[config.mk]
export PLATFORM = asap7
export DESIGN_NAME = word_tx_serializer
export DESIGN_NICKNAME = d
export VERILOG_FILES = /design/src/rtl/uart_pkg.sv /design/src/rtl/word_tx_serializer.sv
export SDC_FILE = /design/constraint.sdc
export NUM_CORES = 1
export LEC_CHECK = 0
export BUFFER_PORTS_ARGS = -buffer_cell BUFx2_ASAP7_75t_R
export CAP_MARGIN = 40
export CORE_ASPECT_RATIO = 1.2
export CORE_MARGIN = 3
export CORE_UTILIZATION = 56
export CORNER = TC
export CTS_BUF_LIST = BUFx16f_ASAP7_75t_R
export DETAILED_ROUTE_END_ITERATION = 8
export PLACE_DENSITY = 0.79
export SYNTH_ARGS = -nofsm -noshare
export SYNTH_HDL_FRONTEND = slang
export SYNTH_SLANG_ARGS = --single-unit
[constraint.sdc]
# times in ps, capacitances in fF
create_clock -name clk -period 290 [get_ports clk]
set_input_delay 0 -clock clk [delete_from_list [all_inputs] [get_ports clk]]
set_output_delay 0 -clock clk [all_outputs]
set_load 0.5 [all_outputs]
[src/rtl/uart_pkg.sv]
// -----------------------------------------------------------------------------
// uart_pkg
//   Shared definitions for the byte-oriented UART transmit path.
//   - state_t   : word serializer FSM states (CSUM used only with checksum build)
//   - BYTE_W    : UART byte width
//   - nbytes()  : number of UART bytes in an NBITS-wide word
//   - cnt_width(): byte counter width for an NBITS-wide word
// -----------------------------------------------------------------------------
package uart_pkg;

  localparam int BYTE_W = 8;

  typedef enum logic [1:0] {
    IDLE = 2'd0,
    SEND = 2'd1,
    WAIT = 2'd2,
    CSUM = 2'd3
  } state_t;

  function automatic int nbytes(input int nbits);
    return nbits / BYTE_W;
  endfunction

  // One spare bit so the counter can hold the checksum slot index (NBYTES).
  function automatic int cnt_width(input int nbits);
    return $clog2(nbytes(nbits)) + 1;
  endfunction

endpackage

[src/rtl/word_tx_serializer.sv]
// -----------------------------------------------------------------------------
// word_tx_serializer
//   Splits one NBITS-wide word into NBITS/8 bytes, LSB byte first, and hands
//   them one at a time to a byte-wide UART transmitter using a
//   byte_start / byte_done handshake. tx_done pulses once the word is out.
//
//   Build option: define WORD_TX_CHECKSUM_EN to append one XOR checksum byte
//   of all data bytes after the last data byte (word = NBITS/8+1 UART bytes).
//
// Ports
//   clk         in   1       system clock, rising edge
//   reset       in   1       synchronous active-high reset
//   tx_Data     in   NBITS   word to send, sampled only on acceptance
//   tx_start    in   1       request; accepted only when idle
//   tx_done     out  1       1-cycle pulse: whole word sent
//   busy        out  1       high from acceptance until tx_done cycle
//   byte_Data   out  BYTE_W  byte presented to the UART, held until byte_done
//   byte_start  out  1       1-cycle pulse launching one UART byte
//   byte_done   in   1       1-cycle pulse: UART finished current byte
// -----------------------------------------------------------------------------
module word_tx_serializer
  import uart_pkg::*;
#(
  parameter int NBITS  = 32,
  parameter int BYTE_W = 8
) (
  input  logic              clk,
  input  logic              reset,
  input  logic [NBITS-1:0]  tx_Data,
  input  logic              tx_start,
  output logic              tx_done,
  output logic              busy,
  output logic [BYTE_W-1:0] byte_Data,
  output logic              byte_start,
  input  logic              byte_done
);

  localparam int NBYTES = nbytes(NBITS);
  localparam int CNT_W  = cnt_width(NBITS);
  localparam logic [CNT_W-1:0] LAST_IDX = CNT_W'(NBYTES - 1);

  if ((NBITS % 8) != 0 || NBITS < 8) begin : g_bad_nbits
    $error("word_tx_serializer: NBITS must be a non-zero multiple of 8");
  end
  if (BYTE_W != 8) begin : g_bad_byte_w
    $error("word_tx_serializer: BYTE_W is fixed at 8");
  end

  state_t            state_q, state_d;
  logic [NBITS-1:0]  shift_q, shift_d;
  logic [CNT_W-1:0]  cnt_q,   cnt_d;
  logic [BYTE_W-1:0] byte_data_d;
  logic              byte_start_d;
  logic              tx_done_d;
  logic              busy_d;
  logic              word_end;

`ifdef WORD_TX_CHECKSUM_EN
  logic [BYTE_W-1:0] csum_q, csum_d;
  // Checksum byte occupies the slot after the last data byte.
  localparam logic [CNT_W-1:0] FINAL_IDX = CNT_W'(NBYTES);
`else
  localparam logic [CNT_W-1:0] FINAL_IDX = LAST_IDX;
`endif

  // UART acknowledged the final byte of this word (data or checksum).
  assign word_end = (state_q == WAIT) && byte_done && (cnt_q == FINAL_IDX);

  // State and datapath registers
  // NOTE: sequential state is updated with non-blocking assignments so every
  // register samples the pre-edge values, independent of statement order.
  always_ff @(posedge clk) begin
    if (reset) begin
      state_q    <= IDLE;
      shift_q    <= '0;
      cnt_q      <= '0;
      byte_Data  <= '0;
      byte_start <= 1'b0;
      tx_done    <= 1'b0;
      busy       <= 1'b0;
`ifdef WORD_TX_CHECKSUM_EN
      csum_q     <= '0;
`endif
    end else begin
      state_q    <= state_d;
      shift_q    <= shift_d;
      cnt_q      <= cnt_d;
      byte_Data  <= byte_data_d;
      byte_start <= byte_start_d;
      tx_done    <= tx_done_d;
      busy       <= busy_d;
`ifdef WORD_TX_CHECKSUM_EN
      csum_q     <= csum_d;
`endif
    end
  end

  // Next-state logic
  // NOTE: every signal driven here gets a default first, so no path through
  // the case statement leaves it unassigned and no latch is inferred.
  always_comb begin
    state_d = state_q;
    case (state_q)
      IDLE: if (tx_start) state_d = SEND;
      SEND: state_d = WAIT;
      WAIT: begin
        if (byte_done) begin
          if (word_end)                state_d = IDLE;
`ifdef WORD_TX_CHECKSUM_EN
          else if (cnt_q == LAST_IDX)  state_d = CSUM;
`endif
          else                         state_d = SEND;
        end
      end
`ifdef WORD_TX_CHECKSUM_EN
      CSUM: state_d = WAIT;
`endif
      default: state_d = IDLE;
    endcase
  end

  // Registered-output and datapath next values
  always_comb begin
    shift_d      = shift_q;
    cnt_d        = cnt_q;
    byte_data_d  = byte_Data;
    byte_start_d = 1'b0;
    tx_done_d    = 1'b0;
    busy_d       = busy;
`ifdef WORD_TX_CHECKSUM_EN
    csum_d       = csum_q;
`endif
    case (state_q)
      IDLE: begin
        if (tx_start) begin
          shift_d = tx_Data;
          cnt_d   = '0;
          busy_d  = 1'b1;
`ifdef WORD_TX_CHECKSUM_EN
          csum_d  = '0;
`endif
        end
      end
      SEND: begin
        byte_data_d  = shift_q[BYTE_W-1:0];
        byte_start_d = 1'b1;
`ifdef WORD_TX_CHECKSUM_EN
        csum_d       = csum_q ^ shift_q[BYTE_W-1:0];
`endif
      end
      WAIT: begin
        if (byte_done) begin
          shift_d = shift_q >> BYTE_W;
          if (word_end) begin
            tx_done_d = 1'b1;
            busy_d    = 1'b0;
          end else begin
            // Counter stops at the final index instead of wrapping.
            cnt_d = cnt_q + 1'b1;
          end
        end
      end
`ifdef WORD_TX_CHECKSUM_EN
      CSUM: begin
        byte_data_d  = csum_q;
        byte_start_d = 1'b1;
      end
`endif
      default: ;
    endcase
  end

endmodule

==> results of run 1 <==
## worst max-delay path by stage
stage	from	endpoint	slack (ps)
after global routing	state_q[1]	shift_q[26]	12
final	state_q[1]	shift_q[26]	22
after CTS	state_q[1]	shift_q[25]	27
after detailed placement	state_q[1]	shift_q[5]	32
after global placement	state_q[1]	shift_q[9]	38
after floorplan	state_q[0]	cnt_q[0]	75
## worst min-delay path: stages
cell and delay [ps]:
BUFx2 15, AO21x1 19, OA211x2 30
## sequential cells by signal, indices dropped and copies added, names as in the netlist
name	count
byte_start	1
byte_Data	8
busy	1
tx_done	1
cnt_q	3
state_q	2
shift_q	32
## kinds of logic (layout without fill, tap and decap cells)
family	count (synthesis)	in the layout	share of synthesized area, %
AOI/OAI and AO/OA	108	108	31.8
buffers and inverters	74	131	13.3
DFF	48	48	40.8
and+or+nand+nor	54	54	14.1
## metrics by stage
step	instance area [sq um]	util (%)	worst slack (ps)	hold slack (ps)
floorplan	34.3	-	74.7	-4.31
global placement	38.0	66.3	37.7	27.6
detailed placement	38.0	66.3	31.7	28.2
CTS	41.0	71.6	27.0	10.4
global route	41.0	71.6	12.5	10.3
finish	41.0	71.6	22.0	11.4
## power by group through the flow
stage | sequential (mW) | clock (mW) | combinational [mW]
3_3_place_gp | 0.233 | 0 | 0.0984
4_1_cts | 0.228 | 0.195 | 0.104
6_report | 0.228 | 0.194 | 0.103
2_1_floorplan | 0.232 | 0 | 0.0875
5_1_grt | 0.229 | 0.200 | 0.109
3_5_place_dp | 0.233 | 0 | 0.0991
## what timing repair did
action                                  CTS  global route
hold buffers                             17             0
endpoints found under the hold margin    11             0
endpoints found under the setup margin    0             0
## final cells by class
cell class / count / area share (%)
Sequential cell: 48 / 34.2
Inverter: 50 / 5.37
Clock buffer: 5 / 3.91
Clock inverter: 3 / 0.356
Timing Repair Buffer: 73 / 13.5
Tap cell: 60 / 4.27
Multi-Input combinational cell: 162 / 38.4
## layer usage
| layer | global-route usage (%) | vias to the layer above | wire, um |
|---|---|---|---|
| M7 | 0 | - | 0 |
| M6 | 0 | 0 | 0 |
| M5 | 2.46 | 2 | 58 |
| M4 | 3.09 | 28 | 93 |
| M3 | 7.76 | 124 | 310 |
| M2 | 8.13 | 1317 | 237 |
| M1 | - | 1073 | - |
## synthesized netlist by cell type
cell      count  share of area [%]
BUFx12f       2                1.5
AO21x1       63                 16
OR3x1         6                1.5
OA211x2      33                 11
AOI21x1       9                3.1
AND2x2        3               0.76
AND3x1       28                7.1
OR5x1         1               0.34
BUFx2        17                3.6
DFFHQNx1     48                 41
AO31x2        1               0.68
BUFx3         2               0.51
AOI211x1      1               0.51
BUFx6f        3                1.3
AND4x1        2               0.59
NAND2x1      11                2.8
INVx2         1               0.17
OA21x2        1               0.30
INVx1        49                6.2
NAND2x2       1               0.42
OR2x2         1               0.25
NOR2x1        1               0.25
## layout by cell type, fill, tap and decap left out, types with 3 or more instances in the layout
cell type / count
AND2x2: 3
AND3x1: 28
AO21x1: 63
AOI21x1: 9
BUFx16f: 5
BUFx2: 63
BUFx3: 9
DFFHQNx1: 47
INVx1: 51
NAND2x1: 11
OA211x2: 33
OR3x1: 6
==> impl_summary.md, run 1 <==
Min path
The worst hold path begins at tx_Data[13]. The worst hold endpoint is shift_q[13]. The tightest min-delay check is of the input port to flip-flop type. The worst hold path was traced through 3 stages.

Timing
At the pin with the least slew margin, the transition time is 97.6 ps. The final setup violation count is 0. The count of pins over their slew limit came to 0. The post-layout minimum cycle time is 268 ps. Headroom to the max-slew limit came out at 69.5%. Setup repair after global routing left no endpoint under its margin. The final setup TNS is 0 ps. For the final database, setup skew stands at 2.23 ps. The fraction of the cycle the final worst path needs is 92.4%. The maximum frequency from static timing analysis is 3730 MHz. The number of hold-slack violations in the final timing report is 0.

Clocking
Clock-pin slew was measured on the worst setup and hold paths at 11 ps. The CTS tree is built. The cell sitting at the root of the clock tree is a BUFx16f. Clock tree synthesis inserted a total of 5 buffers. No sink is reached through more buffers than the 2 on the longest clock path.

Post-CTS repair changed the size of 0 cells. At the later pin of the worst-skew pair, clock insertion delay measures 41 ps. Clock tree synthesis found a total of 48 sinks. The post-CTS setup buffer count is 0. The maximum level of the CTS H-tree is 2.

Critical path
Measured in cells, the most critical reg-to-reg path has a length of 6. The worst setup path is captured at a flip-flop. The critical path goes through AND2x2, AO21x1, BUFx3, AO21x1, AOI21x1, BUFx2.

The family with the most delay on the worst path is compound AO/OA/AOI/OAI gates. For this run, the slowest stage of the critical path takes 65 ps. The number of buffers and inverters on the critical path is 2. The register-to-register setup slack is 22 ps. The most used cell along the critical path is AO21x1. The critical path in this run is classified as flip-flop to flip-flop. The reg-to-reg endpoint is shift_q[26]. In this run the number of cells on the critical path is 6. For the worst setup path, the data required time is 318 ps.

The arrival time reported for the critical path endpoint is 296 ps. The startpoint kind of the worst setup timing path is a flip-flop. The worst register-to-register path begins at state_q[1]. Of all nets on the critical path, the largest fanout is 24. The slowest stage of the critical path belongs to the cell DFFHQNx1.

Layout
The fraction of layout instances using a drive strength above 1 is 35.5%. The count of nets after finishing is 376. Relative to the synthesized area, the layout overhead comes to 19.4%. The area used by multi-input combinational logic is 15.8 sq um.

Counting the fill cells in the layout gives 313. The finished layout holds 401 standard cells, fillers aside. The sequential cell area in the final layout is 14.0 sq um.

0 antenna diodes ended up in the layout.

Floorplanning
The starting utilization of the core area is 59.9%. The site row count is 30. The area of the placeable core is 57.3 sq um. The die covers 192 sq um.

47 I/O pins were placed. In this run the horizontal extent of the chip is 13.1 um. From bottom edge to top edge, the die measures 14.6 um.

Pwr
The power consumption is 0.525 mW. The power per cell area is 12800 nW/um^2. The analysis attributes to net switching a power of 0.128 mW. The proportion of power drawn by combinational gates is 19.6%. IR analysis of the VDD net gives a maximum drop of 4.82 mV.

Internal power comes to 0.397 mW. The switching share of total power is 24.3%. The part of the total power dissipated in the clock network is 36.9%. In this run, flip-flops and latches consume 43.4% of the power. For this design the static power due to leakage is 35.9 nW.

Placed design
During placement, the flow inserted port buffers numbering 46. The global placement routability congestion is 0.525. The number of instances in the placed design is 376. Detailed placement finished with a half-perimeter wire length of 517 um.

Detailed routing
The number of violations reported at the end of detailed-routing iteration 0 is 95. The residual DRC count is 0. Dividing the detail-routed wire length by the instance count gives 1.75 um. The wire length after detailed routing is 701 um. After detailed routing, the number of vias per cell comes to 6.34. For this block, the via count after detailed routing is 2544. The count of nets left with antenna violations after detail routing is 0. Before antenna repair, the detailed router went through 4 iterations.

Yosys
A synthesized cell averages 0.121 sq um. The number of distinct library cell variants in the gate-level netlist after synthesis is 22. Synthesis produced a netlist with a net count of 320. The flop and latch count out of synthesis is 48. For this run, the number of Yosys warnings is 1. The share of the Yosys chip area taken by registers is 40.8%.

After synthesis the cells add up to 34.3 sq um. The cell count after synthesis is 284.

Global route
Entering global routing, the biggest net connects 38 pins. The number of global-route vias before repair is 2369. The wire length of the first global-routing pass is 1090 um.

Summed over all layers, the global routing overflow is 0. Global routing consumed, over all layers together, 4.34% of the routing resources.

Run
The number of violations of the max-capacitance limit is 0.

Run status
The run finished with clean final reports.
Note: power is estimated with default switching activity, not from simulation.
==> inputs of run 2 (changes only) <==
--- a/config.mk
+++ b/config.mk
@@ -7,13 +7,16 @@
 export LEC_CHECK = 0
 export BUFFER_PORTS_ARGS = -buffer_cell BUFx2_ASAP7_75t_R
 export CAP_MARGIN = 40
+export CELL_PAD_IN_SITES_DETAIL_PLACEMENT = 1
+export CELL_PAD_IN_SITES_GLOBAL_PLACEMENT = 2
 export CORE_ASPECT_RATIO = 1.2
 export CORE_MARGIN = 3
-export CORE_UTILIZATION = 56
+export CORE_UTILIZATION = 35
 export CORNER = TC
 export CTS_BUF_LIST = BUFx16f_ASAP7_75t_R
 export DETAILED_ROUTE_END_ITERATION = 8
-export PLACE_DENSITY = 0.79
+export MAX_ROUTING_LAYER = M5
+export PLACE_DENSITY = 0.78
 export SYNTH_ARGS = -nofsm -noshare
 export SYNTH_HDL_FRONTEND = slang
 export SYNTH_SLANG_ARGS = --single-unit
==> run 2 against run 1 <==
Effect of this change:
- combinational power barely moved
- die area rose by 32%
- count of clock-buffer cells in the layout did not move
- register-to-register slack improved by 13 ps
- sequential power barely moved
- first-iteration DRC count fell by 42%
- via count fell by 0.59%
- cell area rose by 2.2%
- global-route usage rose by 0.68 points
- non-clock buffer count rose by 5
- critical path depth did not move
- maximum frequency rose by 5.0%
- critical endpoint is now shift_q[25]
- largest power group unchanged
==> impl_summary.md, run 2 (synthesized netlist as in run 1, its figures left out) <==
Timing
The relative slew slack is 68.5%. The number of hold-slack violations in the final timing report was 0. After routing, the total negative slack on setup checks comes to 0 ps. The transition time at the pin with the least slew margin is 101 ps. Of the available clock period, the critical path in the final layout requires 88.0%. Setup repair after global routing left no endpoint under its margin. The count of pins over their slew limit came to 0. Static timing analysis puts the maximum clock frequency at 3920 MHz. The final setup violation count is 0. The worst clock skew is 2.34 ps. The post-layout minimum cycle time is 255 ps.

Floorplanning
The starting utilization of the core area is 36.4%. The number of top-level pins is 47. The height of the chip is 16.8 um. The area of the die is 253 sq um. After floorplanning, the core was sized to cover 94.4 sq um. The die span in x is 15.0 um. The site row count is 39.

Critical path
The reg-to-reg endpoint is shift_q[25]. The family with the most delay on the worst path is compound AO/OA/AOI/OAI gates. The critical path goes through AND2x2, AO21x1, BUFx3, AO21x1, AOI21x1, BUFx2. The critical path data required time is 319 ps. The slowest library cell on the worst path is DFFHQNx1. The critical path contains buffers and inverters numbering 2 combined.

The highest net fanout along the worst path is 24. The critical path is of the flip-flop to flip-flop type. The startpoint identified for the worst register-to-register timing path is state_q[1]. For the worst flop-to-flop path, the logic depth is 6. The largest incremental delay on the critical path is 66 ps.

By instance count, the cell type seen most on the critical path is AO21x1. The capturing element type of the critical path is a flip-flop. The worst register-to-register path has a setup slack of 35 ps. The arrival time reported for the critical path endpoint is 285 ps. STA classifies the critical path startpoint as a flip-flop.

Pwr
Summed over all nets, the switching power comes to 0.131 mW. The power consumption is 0.529 mW. The sequential cell fraction of total power is 43.1%.

IR analysis of the VDD net gives a maximum drop of 3.66 mV. The total internal power is 0.398 mW. The part of the total power dissipated in the clock network is 37.0%. The total leakage power is 36.3 nW. The power per cell area is 12600 nW/um^2. The switching share of total power is 24.7%. Combinational cells account for 19.8% of the total power.

Layout
The post-route netlist has 36.4% of its cells at a drive strength greater than 1. The largest registers in the layout are shift_q: 32 flops, byte_Data: 8 flops, cnt_q: 3 flops. In the layout the commonest cells are BUFx2, AO21x1, INVx1, DFFHQNx1, OA211x2. The area used by multi-input combinational logic is 15.8 sq um. The largest register by flop count is shift_q. Fill cells in the final layout number 664.

The net count of the finished layout is 381. 0 antenna diodes ended up in the layout. Summing all flip-flop and latch instances after layout gives 14.0 sq um.

The utilization of the core after routing is 44.4%. Compared with the post-synthesis result, the final layout area differs by 22.0%. The most common library cell in the layout ignoring fill and taps is BUFx2. The register with the most flip-flops in the layout has 32 of them.

Clocking
CTS saw 48 sinks. The H-tree was split into 2 levels. The source-to-sink clock delay at the later pin of the worst-skew pair is 41 ps.

The root buffer cell is BUFx16f. The maximum clock path buffer count is 2. The clock slew at the register clock pins of the worst setup and hold paths is 11 ps. The post-CTS setup buffer count is 0. The CTS tree is built.

Clock tree synthesis inserted a total of 5 buffers.

Run
The number of violations of the max-capacitance limit is 0.

Detailed routing
Summed over all layers, the routed wires come to 804 um. The count of nets left with antenna violations after detail routing is 0. The residual DRC count is 0. The count of vias placed by the detailed router is 2529. The first routing iteration left 55 violations.

After detailed routing, the number of vias per cell comes to 5.96. For this run, the detailed router's first-pass iteration total came to 4. Dividing the detail-routed wire length by the instance count gives 1.90 um.

Placed design
The congestion estimate from routability-driven global placement came to 0.532. Port buffering added 46 buffers. The wire-length estimate of the detail-placed layout is 578 um.

Global route
The number of global-route vias before repair is 2662. The global-route usage over all layers is 5.02%. After global routing the overflow that remains totals 0.

Entering global routing, the biggest net connects 43 pins. The first global-routing pass estimated 1270 um of wire.

Min path
In this run the most critical hold path is launched from reset. The classification of the worst-slack hold path is input port to flip-flop. Along the worst hold path, the cell count comes to 3. The worst hold endpoint is cnt_q[1].

Run status
The flow ran to the end, and the final reports show no timing, DRC or antenna violations.
==> run 2: cell types whose count changed in the layout (fill, tap and decap cells not counted) <==
cell,before,now
BUFx2,63,68
==> run 2: metrics by stage <==
step	instances	setup slack (ps)	area (sq um)	hold WS, ps
after floorplan	284	74.7	34.3	-4.31
final	424	34.7	41.9	10.5
after CTS	424	35.2	41.9	9.37
after global placement	394	47.5	38.5	27.6
after global routing	424	25.5	41.9	8.91
after detailed placement	394	42.7	38.5	28.1
==> run 2: area by class of cell <==
class	instances	share of cell area [%]
Sequential cell	48	33.4
Clock buffer	5	3.83
Timing Repair Buffer	78	14.1
Clock inverter	3	0.348
Tap cell	78	5.43
Multi-Input combinational cell	162	37.6
Inverter	50	5.26
==> run 2: routing by layer <==
metal,global-route usage [%],vias to the layer above,wire (um)
M1,-,1083,-
M2,7.13,1342,305
M3,7.67,77,373
M4,2.60,27,81
M5,1.49,0,44
M6,-,0,0
M7,-,-,0
==> run 2: worst register-to-register path, stage by stage (launching register included) <==
cell      delay [ps]
DFFHQNx1          66
AND2x2            32
AO21x1            32
BUFx3             43
AO21x1            37
AOI21x1           12
BUFx2             22
==> run 2: how the worst max path moves through the flow <==
| stage | end | cells past startpoint | slack (ps) | startpoint |
|---|---|---|---|---|
| CTS | shift_q[24] | 6 | 35 | state_q[1] |
| global placement | shift_q[9] | 6 | 47 | state_q[1] |
| global route | shift_q[25] | 6 | 25 | state_q[1] |
| floorplan | cnt_q[0] | 4 | 75 | state_q[0] |
| finish | shift_q[25] | 6 | 35 | state_q[1] |
| detailed placement | shift_q[10] | 6 | 43 | state_q[1] |
==> run 2: timing repair <==
action	CTS	global route
resized for setup	0	0
hold buffers	22	0
hold endpoints to repair	11	0
==> run 2: power by group through the flow <==
stage,sequential (mW),clock [mW],combinational (mW)
after detailed placement,0.233,0,0.101
after global routing,0.229,0.204,0.112
final,0.228,0.196,0.105
after floorplan,0.232,0,0.0875
after CTS,0.228,0.199,0.107
after global placement,0.233,0,0.101
==> inputs of run 3 (changes only) <==
--- a/config.mk
+++ b/config.mk
@@ -15,6 +15,7 @@
 export CORNER = TC
 export CTS_BUF_LIST = BUFx16f_ASAP7_75t_R
 export DETAILED_ROUTE_END_ITERATION = 8
+export GPL_TIMING_DRIVEN = 0
 export MAX_ROUTING_LAYER = M5
 export PLACE_DENSITY = 0.78
 export SYNTH_ARGS = -nofsm -noshare
==> run 3 against run 2 <==
Effect of this change:
- utilization grew 1.1 points
- critical path type unchanged
- count of clock-buffer cells in the layout unchanged
- largest power group unchanged
- clock skew about the same
==> impl_summary.md, run 3 (synthesized netlist as in run 1, its figures left out) <==
Run status
The run finished with clean final reports.

Detailed routing
The highest metal layer carrying signal wires in the routed design is M5. Wire segments on M3 add up to 417 um in the final route. The M4 wire length is 92 um.

The vias per cell is 5.93. In the routed design, unresolved DRC markers number 0. Across all layers, the routed design uses 2568 vias.

The wire length after detailed routing is 876 um. The number of violations reported at the end of detailed-routing iteration 0 is 49. The wire length per cell is 2.02 um.

Before antenna repair, the detailed router went through 3 iterations. The wire length on M2 is 324 um. Once detail routing completed, the nets flagged for antenna violations numbered 0.

Pwr
The proportion of power drawn by combinational gates is 21.1%. The sequential cell fraction of total power is 42.3%. The switching share of total power is 25.0%. The internal power of the cells totals 0.404 mW. The maximum vdd drop is 3.84 mV. In this run the power spent charging and discharging nets is 0.134 mW. The power per cell area is 12500 nW/um^2. The total leakage power is 37.3 nW. The clock network accounts for 36.6% of the total power.

Floorplanning
Once the floorplan was initialized, standard cells occupied 36.4% of the core. The core region is 94.4 sq um. The die covers 253 sq um. The number of top-level pins is 47.

In this run the core area contains 39 standard-cell rows. The die span in x is 15.0 um. The height of the chip is 16.8 um.

Run
Across the run, the number of max-cap violations was 0.

Timing
The number of hold-slack violations in the final timing report is 0. The final setup violation count is 0. The final setup TNS is 0 ps.

After layout, the worst path uses 78.9% of the clock period. Setup repair after global routing left no endpoint under its margin. The count of pins over their slew limit came to 0. The worst pin sits at a relative slew slack of 78.2%. Between clock sinks in the finished design, the worst skew comes to 2.36 ps.

For the finished layout, the period the worst path requires is 229 ps. Derived from the worst setup path, the maximum achievable clock frequency is 4370 MHz. For the pin with the worst max-slew slack, the measured transition is 69.8 ps.

Placed design
At the end of routability-driven placement, the weighted congestion stood at 0.553. The port buffer count is 46. The number of instances in the placed design is 408. The HPWL after detailed placement is 672 um.

Layout
The number of fill cells in the layout is 677. The fraction of layout instances using a drive strength above 1 is 37.7%. The diode insertion count for antenna repair is 0. The utilization of the core after routing is 45.5%. The count of nets after finishing is 390.

Compared with the post-synthesis result, the final layout area differs by 25.1%. Leaving out fill and tap cells, the most frequent cell in the layout is BUFx2. Counting flops per register, the top entry is shift_q. The register with the most flip-flops in the layout has 32 of them.

The count of cells in the finished layout, fillers not included, comes to 433. The largest registers in the layout are shift_q: 32 flops, byte_Data: 8 flops, cnt_q: 3 flops. The library cells used most frequently in the layout, excluding fill and tap cells, are BUFx2, AO21x1, INVx1, DFFHQNx1, OA211x2.

Clocking
The CTS tree is built. The maximum clock path buffer count is 2. Counting every sink on the clock net gives 48. The root buffer cell is BUFx16f. The clock reaches the later pin of the worst-skew pair after 41 ps. The maximum level of the CTS H-tree is 2.

The clock slew at the register clock pins of the worst setup and hold paths is 12 ps. Counting the buffers created by CTS gives 5.

Critical path
The capturing element type of the critical path is a flip-flop. The arrival time reported for the critical path endpoint is 257 ps. Measured in cells, the most critical reg-to-reg path has a length of 6. The startpoint identified for the worst register-to-register timing path is state_q[1]. The register-to-register setup slack is 61 ps.

The kind of critical path is flip-flop to flip-flop. In this run the critical register-to-register path is captured at shift_q[23]. The worst setup path is launched from a flip-flop. The critical path data required time is 318 ps. Of all nets on the critical path, the largest fanout is 10.

Global route
The maximum number of pins on one net before global-route repair is 14. The total overflow left after global routing is 0. The number of global-route vias before repair is 2671. The global-route usage over all layers is 5.42%. The wire length of the first global-routing pass is 1350 um.

Min path
The classification of the worst-slack hold path is input port to flip-flop. The worst hold path terminates at cnt_q[0]. The number of stages on the worst hold path is 4.

The source of the worst hold timing path is reset.
[run 3: changes by cell type in the layout (fill, tap and decap cells not counted), sizes merged]
cell	previous run	this run
BUF	83	92
[run 3: worst max path at each step]
stage                  end  cells after the start        from
2_1_floorplan     cnt_q[0]                      4  state_q[0]
3_3_place_gp      cnt_q[0]                      4  state_q[0]
3_5_place_dp      cnt_q[0]                      4  state_q[0]
4_1_cts        shift_q[16]                      6  state_q[1]
5_1_grt        shift_q[22]                      6  state_q[1]
6_report       shift_q[23]                      6  state_q[1]
[run 3: per-stage QoR]
| stage | total power, mW | setup slack (ps) | cell area (sq um) | hold WS, ps |
|---|---|---|---|---|
| 3_3_place_gp | 0.343 | 56.2 | 40.0 | 18.1 |
| 2_1_floorplan | 0.319 | 74.7 | 34.3 | -4.31 |
| 6_report | 0.538 | 61.3 | 43.0 | 3.81 |
| 5_1_grt | 0.554 | 52.4 | 43.0 | 2.42 |
| 4_1_cts | 0.542 | 60.6 | 43.0 | 0.864 |
| 3_5_place_dp | 0.344 | 58.0 | 40.0 | 18.4 |
[run 3: power groups by stage]
| stage | registers, mW | logic, mW | clock network (mW) |
|---|---|---|---|
| final | 0.228 | 0.114 | 0.197 |
| after global routing | 0.228 | 0.121 | 0.205 |
| after CTS | 0.228 | 0.115 | 0.199 |
| after detailed placement | 0.233 | 0.111 | 0 |
| after global placement | 0.232 | 0.110 | 0 |
| after floorplan | 0.232 | 0.0875 | 0 |
[run 3: final cells by class]
cell class | count | area [sq um] | share of cell area [%]
Timing Repair Buffer | 63 | 4.59 | 10.7
Sequential cell | 48 | 14.0 | 32.6
Clock buffer | 5 | 1.60 | 3.73
Tap cell | 78 | 2.27 | 5.30
Clock inverter | 3 | 0.146 | 0.339
Buffer | 24 | 2.38 | 5.53
Multi-Input combinational cell | 162 | 15.8 | 36.7
Inverter | 50 | 2.20 | 5.13
[run 3: routing by layer]
metal	vias to the layer above	global-route usage (%)
M7	-	-
M6	0	-
M5	0	1.54
M4	29	2.71
M3	86	8.50
M2	1352	7.60
M1	1101	-
[run 3: critical path: stages, from the launching register on]
cell and delay (ps):
DFFHQNx1 57, INVx1 24, AO21x1 30, BUFx6f 25
NAND2x2 23, BUFx6f 27, OA211x2 27
[run 3: what timing repair did]
action	CTS	global route
setup buffers	0	0
resized for setup	0	0
setup endpoints to repair	0	0
hold buffers	17	0
endpoints found under the hold margin	9	0
